File: config.mk
export PLATFORM = ihp-sg13g2
export DESIGN_NAME = fetch_unit
export DESIGN_NICKNAME = d
export VERILOG_FILES = /design/src/rtl/fetch_pkg.sv /design/src/rtl/fetch_next_pc.sv /design/src/rtl/fetch_unit.sv
export SDC_FILE = /design/constraint.sdc
export NUM_CORES = 1
export LEC_CHECK = 0
export BUFFER_PORTS_ARGS = -buffer_cell sg13g2_buf_2
export CAP_MARGIN = 20
export CORE_MARGIN = 20
export CORE_UTILIZATION = 30
export DETAILED_ROUTE_END_ITERATION = 6
export PLACE_DENSITY = 0.66
export SLEW_MARGIN = 20
export SYNTH_ARGS = -nofsm -noshare
export SYNTH_HDL_FRONTEND = slang
export SYNTH_SLANG_ARGS = --single-unit
export TNS_END_PERCENT = 10
File: constraint.sdc
create_clock -name clk -period 1.4 [get_ports clk]
set_input_delay 0.14 -clock clk [delete_from_list [all_inputs] [get_ports clk]]
set_output_delay 0.14 -clock clk [all_outputs]
set_load 0.01 [all_outputs]
File: src/rtl/fetch_pkg.sv
// Shared definitions for the instruction-fetch slice: FSM states, the
// unconditional-branch opcode, instruction size and the halt sentinel word.
package fetch_pkg;

  typedef enum logic [1:0] {
    IDLE = 2'd0,
    RUN  = 2'd1,
    HALT = 2'd2
  } state_t;

  localparam logic [5:0]  OPC_B       = 6'b000101;
  localparam int          INSTR_BYTES = 4;
  localparam logic [31:0] HALT_WORD   = 32'h0;

endpackage

File: src/rtl/fetch_next_pc.sv
// Combinational next-PC selection: the aligned redirect target when a redirect
// is present, otherwise the sequential PC (or, with FETCH_BRANCH_PREDECODE_EN
// defined, the target of an unconditional B decoded from the fetched word).
// Optional feature macro: FETCH_BRANCH_PREDECODE_EN.
module fetch_next_pc
  import fetch_pkg::*;
#(
  parameter int PC_W = 64
) (
  input  logic [PC_W-1:0] pc,
  input  logic [31:0]     instr,
  input  logic            redirect_valid,
  input  logic [PC_W-1:0] redirect_target,
  output logic [PC_W-1:0] next_pc
);

  logic [PC_W-1:0] seq_pc;

`ifdef FETCH_BRANCH_PREDECODE_EN
  logic [PC_W-1:0] b_offset;

  // Word offset of B, sign-extended and scaled to bytes.
  assign b_offset = {{(PC_W-28){instr[25]}}, instr[25:0], 2'b00};
`else
  logic unused_instr;

  // The fetched word only matters for branch predecode.
  assign unused_instr = ^instr;
`endif

  // Redirect beats everything; low address bits of the target are dropped.
  always_comb begin
    seq_pc = pc + PC_W'(INSTR_BYTES);
`ifdef FETCH_BRANCH_PREDECODE_EN
    if (instr[31:26] == OPC_B) begin
      seq_pc = pc + b_offset;
    end
`endif
    next_pc = redirect_valid ? (redirect_target & ~PC_W'(3)) : seq_pc;
  end

endmodule

File: src/rtl/fetch_unit.sv
// Instruction-fetch stage: owns the PC, drives the instruction-memory address
// and holds fetched words in a valid/ready IF/ID register toward decode.
// Redirects from execute flush the register and reload the PC; a zero word or
// a PC past the end of memory halts fetch until the next redirect.
// Optional feature macro: FETCH_BRANCH_PREDECODE_EN (handled in fetch_next_pc).
module fetch_unit
  import fetch_pkg::*;
#(
  parameter int              PC_W       = 64,
  parameter int              IMEM_BYTES = 64,
  parameter logic [PC_W-1:0] RESET_PC   = '0
) (
  input  logic            clk,
  input  logic            rst_n,
  input  logic            start,
  output logic [PC_W-1:0] imem_addr,
  input  logic [31:0]     imem_instr,
  output logic            out_valid,
  input  logic            out_ready,
  output logic [31:0]     out_instr,
  output logic [PC_W-1:0] out_pc,
  input  logic            redirect_valid,
  input  logic [PC_W-1:0] redirect_target,
  output logic            halt
);

  state_t          state, state_nxt;
  logic [PC_W-1:0] pc;
  logic [PC_W-1:0] next_pc;
  logic            slot_free;
  logic            stop;
  logic            fire;
  logic            take_redirect;

  assign imem_addr = pc;
  assign halt      = (state == HALT);
  assign slot_free = !out_valid || out_ready;
  assign stop      = (pc > PC_W'(IMEM_BYTES - 4)) || (imem_instr == HALT_WORD);

  fetch_next_pc #(
    .PC_W(PC_W)
  ) u_next_pc (
    .pc              (pc),
    .instr           (imem_instr),
    .redirect_valid  (redirect_valid),
    .redirect_target (redirect_target),
    .next_pc         (next_pc)
  );

  // State register.
  always_ff @(posedge clk or negedge rst_n) begin
    if (!rst_n) begin
      state <= IDLE;
    end else begin
      state <= state_nxt;
    end
  end

  // Next state plus fetch/redirect strobes; redirect outranks fetch and stop,
  // and is ignored while IDLE.
  always_comb begin
    state_nxt     = state;
    fire          = 1'b0;
    take_redirect = 1'b0;
    case (state)
      IDLE: begin
        if (start) begin
          state_nxt = RUN;
        end
      end
      RUN: begin
        if (redirect_valid) begin
          take_redirect = 1'b1;
        end else if (slot_free) begin
          if (stop) begin
            state_nxt = HALT;
          end else begin
            fire = 1'b1;
          end
        end
      end
      HALT: begin
        if (redirect_valid) begin
          take_redirect = 1'b1;
          state_nxt     = RUN;
        end
      end
      default: begin
        state_nxt = IDLE;
      end
    endcase
  end

  // PC advances only on a fetch or a redirect, so stalls and halt freeze it.
  always_ff @(posedge clk or negedge rst_n) begin
    if (!rst_n) begin
      pc <= RESET_PC;
    end else if (take_redirect || fire) begin
      pc <= next_pc;
    end
  end

  // IF/ID register: squash on redirect, capture on fire, drain on accept.
  always_ff @(posedge clk or negedge rst_n) begin
    if (!rst_n) begin
      out_valid <= 1'b0;
      out_instr <= '0;
      out_pc    <= '0;
    end else begin
      if (take_redirect) begin
        out_valid <= 1'b0;
      end else if (fire) begin
        out_valid <= 1'b1;
      end else if (out_valid && out_ready) begin
        out_valid <= 1'b0;
      end
      if (fire) begin
        out_instr <= imem_instr;
        out_pc    <= pc;
      end
    end
  end

endmodule

==> results.md, run 1 <==
- Area of the multi-input gates: 4370 sq um
- Area Overhead vs Synth: 53.0%
- Crit start category: flop
- # DRC: 0
- Die Ht: 246 microns
- Clk_skew: 0.00567 ns
- 1st-pass router iterations: 4
- Die area: 60500 sq um
- Max_slew headroom: 0.901
- Pwr Density: 813 nW/um^2
- Well tap count: 0
- Port Buffer Count: 256
- Worst Hold End: imem_addr[44]
- Placer Congestion: 0.617
- Diodes inserted: 0
- Max Freq: 666 MHz
- Critical Path AT: 1.75 ns
- Global-route wire length before repair: 55700 microns
- TritonCTS clock tree: done
- Failing checks: max-fanout violations, negative setup slack
- Vias in the first global route: 7217
- DP Wirelength: 30200 microns
- Max cap viols: 0
- Pin count of the biggest net entering global routing: 17
- Die width: 246 microns
- Worst setup EP type: flop
- Peak fanout along the critical path: 6
- IO Pins: 263
- Reg2reg path depth: 10
- Register-to-register setup slack: -0.10 ns
- Vias: 7033
- Max-fanout violation count: 1
- Starting Density: 0.309
- Register area share after synthesis: 0.613
- Yosys warns: 1
- Share of cells above drive strength 1: 0.331
- Crit Path Class: flop to flop
- Root buf cell: buf_8
- Ys flop type: dfrbpq_1
- Most common library cell in the layout ignoring fill and taps: buf_2
- Hold slack: 0.0139 ns
- Crit-path slowest cell: nand4_1
- Total track usage: 0.0817
- Final Slew Violations: 0
- Final Hold Vio Count: 0
- Worst-path cell chain: nor4_2 -> nand4_1 -> buf_4 -> nor2_2 -> nand4_1 -> buf_2 -> buf_8 -> buf_8 -> buf_8 -> mux2_1
- Worst Hold Class: input pin to flop
- Worst Slack Setup Final: -0.102 ns
- Total power: 15.8 mW
- Number of buffers created by CTS: 49
- Final setup fails: 92
- Avg Synthesized Cell Area: 19.4 sq um
- Crit path time final: 1.50 ns
- R2r startpoint: imem_addr[46]
- Max IR drop VDD: 0.00815 V
- RSZ-0062 raised after global routing: true
- Pleak: 1520 nW
- Register bit total from synthesis: 159
- Clk buf depth: 3
- Post-synth top area share: 0.613
- Max stage delay on crit path: 0.20 ns
- Seq. cell area: 7800 sq um
- RR Endpoint: out_instr[8]
- Hold_sp: redirect_target[44]
- GRT overflow: 0
- Yosys cell types: 29
- Via density: 5.85
- Antenna-violating nets left: 0
- Wire per inst: 32.0 microns
- Setup TNS: -4.87 ns
- Slew @ Worst Pin: 0.248 ns
- Most frequent cells in the layout: buf_2 (286), buf_1 (164), dfrbpq_1 (155), and2_1 (60)
- Antenna violations before repair: 0
- Filler instances: 2351
- Yosys top cell by area: dfrbpq_1
- CP Data Required Time: 1.65 ns
- Worst Hold Depth: 3
- Post-route clock period utilization: 1.07
- Final WL: 38400 microns
- Synth top area cells: dfrbpq_1 (61%), mux2_1 (5.6%), and2_1 (4.3%)
- Mapped Area: 12700 sq um
- NumNets Final: 1304
- Clock Pin Slew Worst Setup and Hold Paths: 0.03 ns
- Skew-Pair Late Insertion Delay: 0.37 ns
- Status: complete, but fails checks
- DRT iter0 DRCs: 350
- Gate Count Post-Synth: 656
- Clk sinks: 159
- CTS H-tree depth: 5
- FP Rows: 53
- Most used cell, CP: buf_8
- CORE AREA: 41200 sq um
==> timing repair <==
action / in CTS / in global routing
endpoints found under the setup margin: 131 / 130
hold buffers: 56 / 0
setup buffers: 3 / 5
gates resized for setup: 38 / 27
endpoints found under the hold margin: 56 / 0
pin swaps: 16 / 18
==> synthesized netlist by cell type (7+ instances only) <==
| cell type | instances |
|---|---|
| a21oi_1 | 29 |
| a22oi_1 | 20 |
| o21ai_1 | 56 |
| a221oi_1 | 7 |
| buf_2 | 18 |
| nand2_1 | 30 |
| nor4_1 | 31 |
| and2_1 | 60 |
| nand3_1 | 32 |
| nor2_1 | 22 |
| and4_1 | 7 |
| buf_1 | 22 |
| nor3_1 | 12 |
| nand4_1 | 22 |
| mux2_1 | 39 |
| nand2b_1 | 19 |
| inv_1 | 43 |
| dfrbpq_1 | 159 |
==> flip-flops by register name (all words and copies together), names as in the netlist <==
name       flops
out_pc        62
imem_addr     62
state          2
out_valid      1
out_instr     32
==> where the power goes <==
part           switching, mW  total, mW  internal (mW)
combinational           1.89       3.37           1.48
sequential             0.373       7.48           7.10
clock                   1.57       4.96           3.39
total                   3.84       15.8           12.0
==> worst max path at each step <==
| stage | from | to | slack (ns) | cells after the start |
|---|---|---|---|---|
| floorplan | imem_addr[30] | imem_addr[51] | 0.07 | 8 |
| CTS | imem_addr[46] | out_instr[8] | -0.11 | 9 |
| detailed placement | imem_addr[45] | out_pc[31] | -0.28 | 10 |
| finish | imem_addr[46] | out_instr[8] | -0.10 | 10 |
| global route | imem_addr[46] | out_instr[25] | -0.20 | 10 |
| global placement | imem_addr[60] | out_pc[29] | -0.28 | 9 |
==> cell families after synthesis <==
family | after synthesis | synth area share
AOI/OAI and AO/OA | 115 | 0.0887
buffers and inverters | 89 | 0.0542
DFF | 159 | 0.613
muxes | 39 | 0.0556
other | 1 | 0.000571
and+or+nand+nor | 253 | 0.188
==> final cells by class <==
cell class / instances / area share
Clock inverter: 1 / 0.000280
Tie cell: 4 / 0.00149
Sequential cell: 159 / 0.401
Timing Repair Buffer: 539 / 0.284
Clock buffer: 49 / 0.0773
Inverter: 43 / 0.0120
Multi-Input combinational cell: 407 / 0.225
==> metal layers <==
| metal | routed length (microns) | up-vias | global-route usage |
|---|---|---|---|
| Metal5 | 0 | - | 0 |
| Metal1 | - | 3528 | - |
| Metal3 | 18400 | 184 | 0.139 |
| Metal2 | 18600 | 3321 | 0.189 |
| Metal4 | 1470 | 0 | 0.00301 |
==> critical path, delay by kind of cell, from the launching register on <==
kind,cells,cell delay [ns]
and+or+nand+nor,4,0.56
buffers and inverters,5,0.49
DFF,1,0.18
muxes,1,0.14
==> through the flow <==
step	instances	util	setup slack (ns)	area [sq um]
after floorplan	659	-	0.0652	12700
after global placement	1089	0.401	-0.278	16500
after detailed placement	1089	0.401	-0.283	16500
after CTS	1197	0.466	-0.108	19200
after global routing	1202	0.473	-0.203	19500
final	1202	0.473	-0.102	19500
No activity file was read; power rests on OpenSTA's default activity.
==> inputs of run 2 (changes only) <==
==> constraint.sdc (replaced) <==
create_clock -name clk -period 1.3 [get_ports clk]
set_input_delay 0.13 -clock clk [delete_from_list [all_inputs] [get_ports clk]]
set_output_delay 0.13 -clock clk [all_outputs]
set_load 0.01 [all_outputs]
==> results.md, run 2 (synthesized netlist as in run 1, its figures left out) <==
- Status: complete, but fails checks
- Failing checks: max-fanout violations, negative setup slack
- Most frequent cells in the layout: buf_2 (296), buf_1 (172), dfrbpq_1 (148), dlygate4sd3_1 (68), and2_1 (60)
- Pleak: 1510 nW (-0.55%)
- Clk_skew: 0.0175 ns (+0.0118 ns)
- DP Area: 16700 sq um (+1.3%)
- Peak fanout along the critical path: 7 (+1)
- Critical Path AT: 1.72 ns (-0.03 ns)
- Seq pwr share: 0.468 (-0.005)
- CTS H-tree depth: 5 (unchanged)
- Internal: 13.1 mW (+9.4%)
- Clock Pin Slew Worst Setup and Hold Paths: 0.03 ns (about the same)
- Final Slew Violations: 0 (unchanged)
- Worst Hold Class: input pin to flop
- Starting Density: 0.309 (unchanged)
- Max Freq: 681 MHz (+2.2%)
- Die Ht: 246 microns (unchanged)
- Clk buf depth: 3 (unchanged)
- Root buf cell: buf_8
- GRT overflow: 0 (unchanged)
- Total track usage: 0.0812 (-0.000489)
- Switch share: 0.241 (-0.00130)
- Diodes inserted: 0 (unchanged)
- Core Util, Final: 0.484 (+0.0112)
- CORE AREA: 41200 sq um (unchanged)
- Area Overhead vs Synth: 56.6%
- Number of buffers created by CTS: 49 (unchanged)
- 1st-pass router iterations: 4 (unchanged)
- Via density: 5.69 (-2.8%)
- Pin count of the biggest net entering global routing: 17 (unchanged)
- Slew @ Worst Pin: 0.270 ns (+0.0218 ns)
- Vias: 7045 (+0.17%)
- Crit Path Class: flop to flop
- Post-route cell area: 19900 sq um (+2.4%)
- Max cap viols: 0 (unchanged)
- Worst Slack Setup Final: -0.169 ns (-0.0674 ns)
- Placer Congestion: 0.631 (+2.4%)
- Pwr Density: 866 nW/um^2 (+6.6%)
- Antenna-violating nets left: 0 (unchanged)
- Worst setup EP type: flop
- Max_slew headroom: 0.892 (-0.00871)
- DRT iter0 DRCs: 423 (+21%)
- DP Wirelength: 29900 microns (-1.0%)
- Die area: 60500 sq um (unchanged)
- Well tap count: 0 (unchanged)
- Sw power: 4.17 mW (+8.6%)
- IO Pins: 263 (unchanged)
- Share of cells above drive strength 1: 0.341 (+0.0103)
- Max IR drop VDD: 0.00855 V (+4.9%)
- Setup TNS: -13.81 ns (-8.94 ns)
- Skew-Pair Late Insertion Delay: 0.38 ns (about the same)
- Total power: 17.3 mW (+9.2%)
- Port Buffer Count: 256 (unchanged)
- FP Rows: 53 (unchanged)
- Clock Power Share: 0.309 (-0.005)
- TritonCTS clock tree: done
- Global-route wire length before repair: 56000 microns (+0.63%)
- Max-fanout violation count: 1 (unchanged)
- CP Data Required Time: 1.55 ns (-0.10 ns)
- Most common library cell in the layout ignoring fill and taps: buf_2
- Wire per inst: 31.2 microns (-2.4%)
- Gate power share: 0.223 (+0.010)
- Non-filler cells in the finished layout: 1239 (+3.1%)
- Final setup fails: 125 (+36%)
- Antenna violations before repair: 0 (unchanged)
- Die width: 246 microns (unchanged)
- Clk sinks: 159 (unchanged)
- Dpl cells: 1110 (+1.9%)
- Crit start category: flop
- Final WL: 38700 microns (+0.63%)
- Vias in the first global route: 7382 (+2.3%)
- NumNets Final: 1341 (+2.8%)
- Post-route clock period utilization: 1.13 (+0.0575)
- Crit path time final: 1.47 ns (-0.0326 ns)
- Final Hold Vio Count: 0 (unchanged)
- # DRC: 0 (unchanged)
- RSZ-0062 raised after global routing: true
==> run 2: cell type report <==
cell class	instances	area, sq um
Fill cell	2267	21200
Sequential cell	159	7810
Timing Repair Buffer	576	5960
Multi-Input combinational cell	407	4380
Clock buffer	49	1500
Inverter	43	234
Tie cell	4	29.0
Clock inverter	1	5.44
==> run 2: timing repair <==
| action | in CTS | in global routing |
|---|---|---|
| pin swaps | 26 | 19 |
| setup buffers | 7 | 4 |
| hold buffers | 59 | 9 |
| endpoints found under the hold margin | 59 | 9 |
| gates resized for setup | 38 | 44 |
| setup endpoints to repair | 133 | 144 |
==> run 2: final timing paths <==
kind                            cells after the start       endpoint                from  slack [ns]
worst min-delay path                                3   imem_addr[3]  redirect_target[3]        0.02
min in group asynchronous                           2   imem_addr[3]               rst_n        0.14
worst min register to register                      1     out_pc[47]          out_pc[47]        0.27
worst max register to register                     10  out_instr[23]       imem_addr[60]       -0.17
max in group asynchronous                           3     out_pc[27]               rst_n        0.77
worst max-delay path                               10  out_instr[23]       imem_addr[60]       -0.17
==> run 2: metal layers <==
layer / GRT usage / vias up / wire [microns]
Metal1: - / 3608 / -
Metal2: 0.195 / 3283 / 19500
Metal3: 0.136 / 152 / 18100
Metal4: 0 / 2 / 1150
Metal5: 0 / - / 2
==> run 2: through the flow <==
stage	hold slack [ns]	worst slack [ns]
after floorplan	0.227	-0.0310
after global placement	0.263	-0.349
after detailed placement	0.264	-0.378
after CTS	0.000553	-0.177
after global routing	0.00243	-0.276
final	0.0201	-0.169
==> run 2: power groups by stage <==
stage	Clock, mW	Sequential, mW	Combinational, mW
global route	5.58	8.13	4.20
detailed placement	0	8.05	3.54
CTS	5.38	8.05	3.75
global placement	0	8.04	3.51
finish	5.34	8.08	3.84
floorplan	0	8.29	1.14
==> run 2: worst max-delay path: stages, from the launching register on <==
cell      delay (ns)
dfrbpq_1        0.20
nor4_2          0.17
nand4_1         0.15
buf_2           0.12
nor2_1          0.09
nand4_1         0.13
buf_2           0.11
buf_8           0.09
buf_8           0.09
buf_8           0.08
mux2_1          0.13
==> inputs of run 3 (changes only) <==
--- a/config.mk
+++ b/config.mk
@@ -7,10 +7,11 @@
 export LEC_CHECK = 0
 export BUFFER_PORTS_ARGS = -buffer_cell sg13g2_buf_2
 export CAP_MARGIN = 20
+export CORE_ASPECT_RATIO = 2
 export CORE_MARGIN = 20
 export CORE_UTILIZATION = 30
 export DETAILED_ROUTE_END_ITERATION = 6
-export PLACE_DENSITY = 0.66
+export PLACE_DENSITY = 0.61
 export SLEW_MARGIN = 20
 export SYNTH_ARGS = -nofsm -noshare
 export SYNTH_HDL_FRONTEND = slang
==> results.md, run 3 (synthesized netlist as in run 1, its figures left out) <==
- CTS H-tree depth: 5 (unchanged)
- Crit Path Class: flop to flop
- Clock Power Share: 0.380 (+0.071)
- Final setup fails: 130 (+4.0%)
- FP Rows: 76 (+43%)
- Starting Density: 0.305 (-0.00361)
- Status: complete, but fails checks
- CP top delay family: buffers and inverters
- Pwr Density: 970 nW/um^2 (+12%)
- Pleak: 1530 nW (+1.2%)
- Crit-path slowest cell: dfrbpq_2
- Slew @ Worst Pin: 0.265 ns (-0.00506 ns)
- Critical Path AT: 1.68 ns (-0.04 ns)
- Worst Hold Depth: 3 (unchanged)
- Reg2reg path depth: 10 (unchanged)
- Hold slack: 0.0276 ns (+0.00750 ns)
- Worst Hold End: imem_addr[29]
- Final WL: 38300 microns (-1.0%)
- Final Slew Violations: 0 (unchanged)
- Area Overhead vs Synth: 58.0%
- Via density: 5.74 (+1.0%)
- Final Hold Vio Count: 0 (unchanged)
- CP Data Required Time: 1.47 ns (-0.08 ns)
- Clk sinks: 159 (unchanged)
- Max-fanout violation count: 1 (unchanged)
- Most frequent cells in the layout: buf_2 (307), buf_1 (184), dfrbpq_1 (156), and2_1 (60), o21ai_1 (56)
- Max Freq: 660 MHz (-3.0%)
- Core Util, Final: 0.483 (-0.00143)
- Filler instances: 2349 (+3.6%)
- Wire per inst: 31.4 microns (+0.69%)
- Post-route clock period utilization: 1.17 (+0.0355)
- R2r startpoint: imem_addr[63]
- DP Wirelength: 31100 microns (+4.3%)
- Antenna-violating nets left: 0 (unchanged)
- # DRC: 0 (unchanged)
- Vias: 6996 (-0.70%)
- Max stage delay on crit path: 0.18 ns (-0.02 ns)
- Worst setup EP type: flop
- IO Pins: 263 (unchanged)
- Worst Slack Setup Final: -0.215 ns (-0.0462 ns)
- Max_slew headroom: 0.894 (+0.00202)
- Total power: 19.5 mW (+13%)
- Well tap count: 0 (unchanged)
- Most common library cell in the layout ignoring fill and taps: buf_2
- RR Endpoint: out_instr[2]
- 1st-pass router iterations: 4 (unchanged)
- Sw power: 4.54 mW (+8.9%)
- Pin count of the biggest net entering global routing: 17 (unchanged)
- Diodes inserted: 0 (unchanged)
- Switch share: 0.233 (-0.00861)
- Peak fanout along the critical path: 8 (+1)
- Crit path time final: 1.52 ns (+0.0462 ns)
- Dpl cells: 1136 (+2.3%)
- Seq pwr share: 0.413 (-0.055)
- Failing checks: max-fanout violations, negative setup slack
- Global-route wire length before repair: 54800 microns (-2.2%)
- Register-to-register setup slack: -0.22 ns (-0.05 ns)
- Skew-Pair Late Insertion Delay: 0.30 ns (-0.08 ns)
- Vias in the first global route: 7050 (-4.5%)
- Die Ht: 331 microns (+35%)
- Gate power share: 0.207 (-0.016)
- Worst-path cell chain: nor4_2 -> buf_2 -> nand4_1 -> buf_2 -> nor2_2 -> nand4_1 -> buf_2 -> buf_8 -> buf_4 -> mux2_1
- Worst Hold Class: input pin to flop
- Clock Pin Slew Worst Setup and Hold Paths: 0.02 ns (about the same)
- Root buf cell: buf_16
- RSZ-0062 raised after global routing: true
- Die area: 61500 sq um (+1.7%)
- CORE AREA: 41600 sq um (+1.2%)
- Clk_skew: 0.0218 ns (+0.00432 ns)
- Max cap viols: 0 (unchanged)
- Max IR drop VDD: 0.0121 V (+41%)
- Non-filler cells in the finished layout: 1218 (-1.7%)
- Placer Congestion: 0.564 (-11%)
- DRT iter0 DRCs: 457 (+8.0%)
- TritonCTS clock tree: done
- Hold_sp: redirect_target[29]
- Crit start category: flop
- GRT overflow: 0 (unchanged)
- Bufs and invs on worst path: 5 (unchanged)
- Total track usage: 0.0829 (+0.00164)
- Antenna violations before repair: 0 (unchanged)
- Number of buffers created by CTS: 49 (unchanged)
- Most used cell, CP: buf_2
- Die width: 186 microns (-25%)
- Share of cells above drive strength 1: 0.353 (+0.0116)
- Internal: 15.0 mW (+14%)
- Clk buf depth: 3 (unchanged)
- NumNets Final: 1320 (-1.6%)
- DP Worst Slack: -0.329 ns (+0.0487 ns)
- Port Buffer Count: 256 (unchanged)
run 3: cell count changes in the layout (fill, tap and decap cells not counted), sizes merged:
cell | before | now
dlygate4sd3 | 68 | 20
buf | 557 | 584
run 3: final cells by class:
class | count | area [sq um] | share of cell area
clock buffers | 49 | 2220 | 0.111
clock inverters | 1 | 5.44 | 0.000271
inverters | 43 | 234 | 0.0116
multi-input cells | 407 | 4380 | 0.218
flip-flops and latches | 159 | 7790 | 0.388
tie cells | 4 | 29.0 | 0.00144
repair buffers | 555 | 5430 | 0.270
run 3: metrics by stage:
step           instance area, sq um  setup TNS [ns]
6_report                      20100          -20.41
5_1_grt                       20100          -30.52
4_1_cts                       19600          -18.28
3_5_place_dp                  17000          -36.57
3_3_place_gp                  17000          -30.16
2_1_floorplan                 12700          -0.365
run 3: routing by layer:
metal	wire, microns	part of all wire	track usage
Metal5	7	0.00018	0
Metal4	1930	0.050	0.00897
Metal3	14700	0.38	0.110
Metal2	21700	0.57	0.226
run 3: worst max path at each step:
stage                     depth (start not counted)             to  slack (ns)           from
final                                            10   out_instr[2]       -0.22  imem_addr[63]
after floorplan                                   8  imem_addr[43]       -0.03  imem_addr[15]
after global routing                              8  imem_addr[49]       -0.35  imem_addr[14]
after detailed placement                          8  out_instr[30]       -0.33  imem_addr[52]
after CTS                                         9  imem_addr[40]       -0.20   imem_addr[2]
after global placement                            8  out_instr[24]       -0.27  imem_addr[52]
run 3: worst register-to-register path: cells and delay by family (launching register included):
kind	cells	stage delay, ns
AND/OR/NAND/NOR	4	0.51
buffers and inverters	5	0.57
multiplexers	1	0.14
flip-flops	1	0.18
run 3: power groups by stage:
| stage | Combinational [mW] | Clock, mW | Sequential, mW |
|---|---|---|---|
| after floorplan | 1.14 | 0 | 8.29 |
| after global routing | 4.41 | 7.72 | 8.12 |
| after detailed placement | 3.79 | 0 | 8.06 |
| after CTS | 3.94 | 7.49 | 8.04 |
| final | 4.03 | 7.42 | 8.05 |
| after global placement | 3.74 | 0 | 8.05 |
run 3: timing repair:
| action | CTS | global route |
|---|---|---|
| hold buffers | 4 | 16 |
| gates resized for setup | 48 | 26 |
| endpoints found under the hold margin | 4 | 16 |
| setup endpoints to repair | 135 | 139 |
| pin swaps | 48 | 27 |
| setup buffers | 6 | 9 |
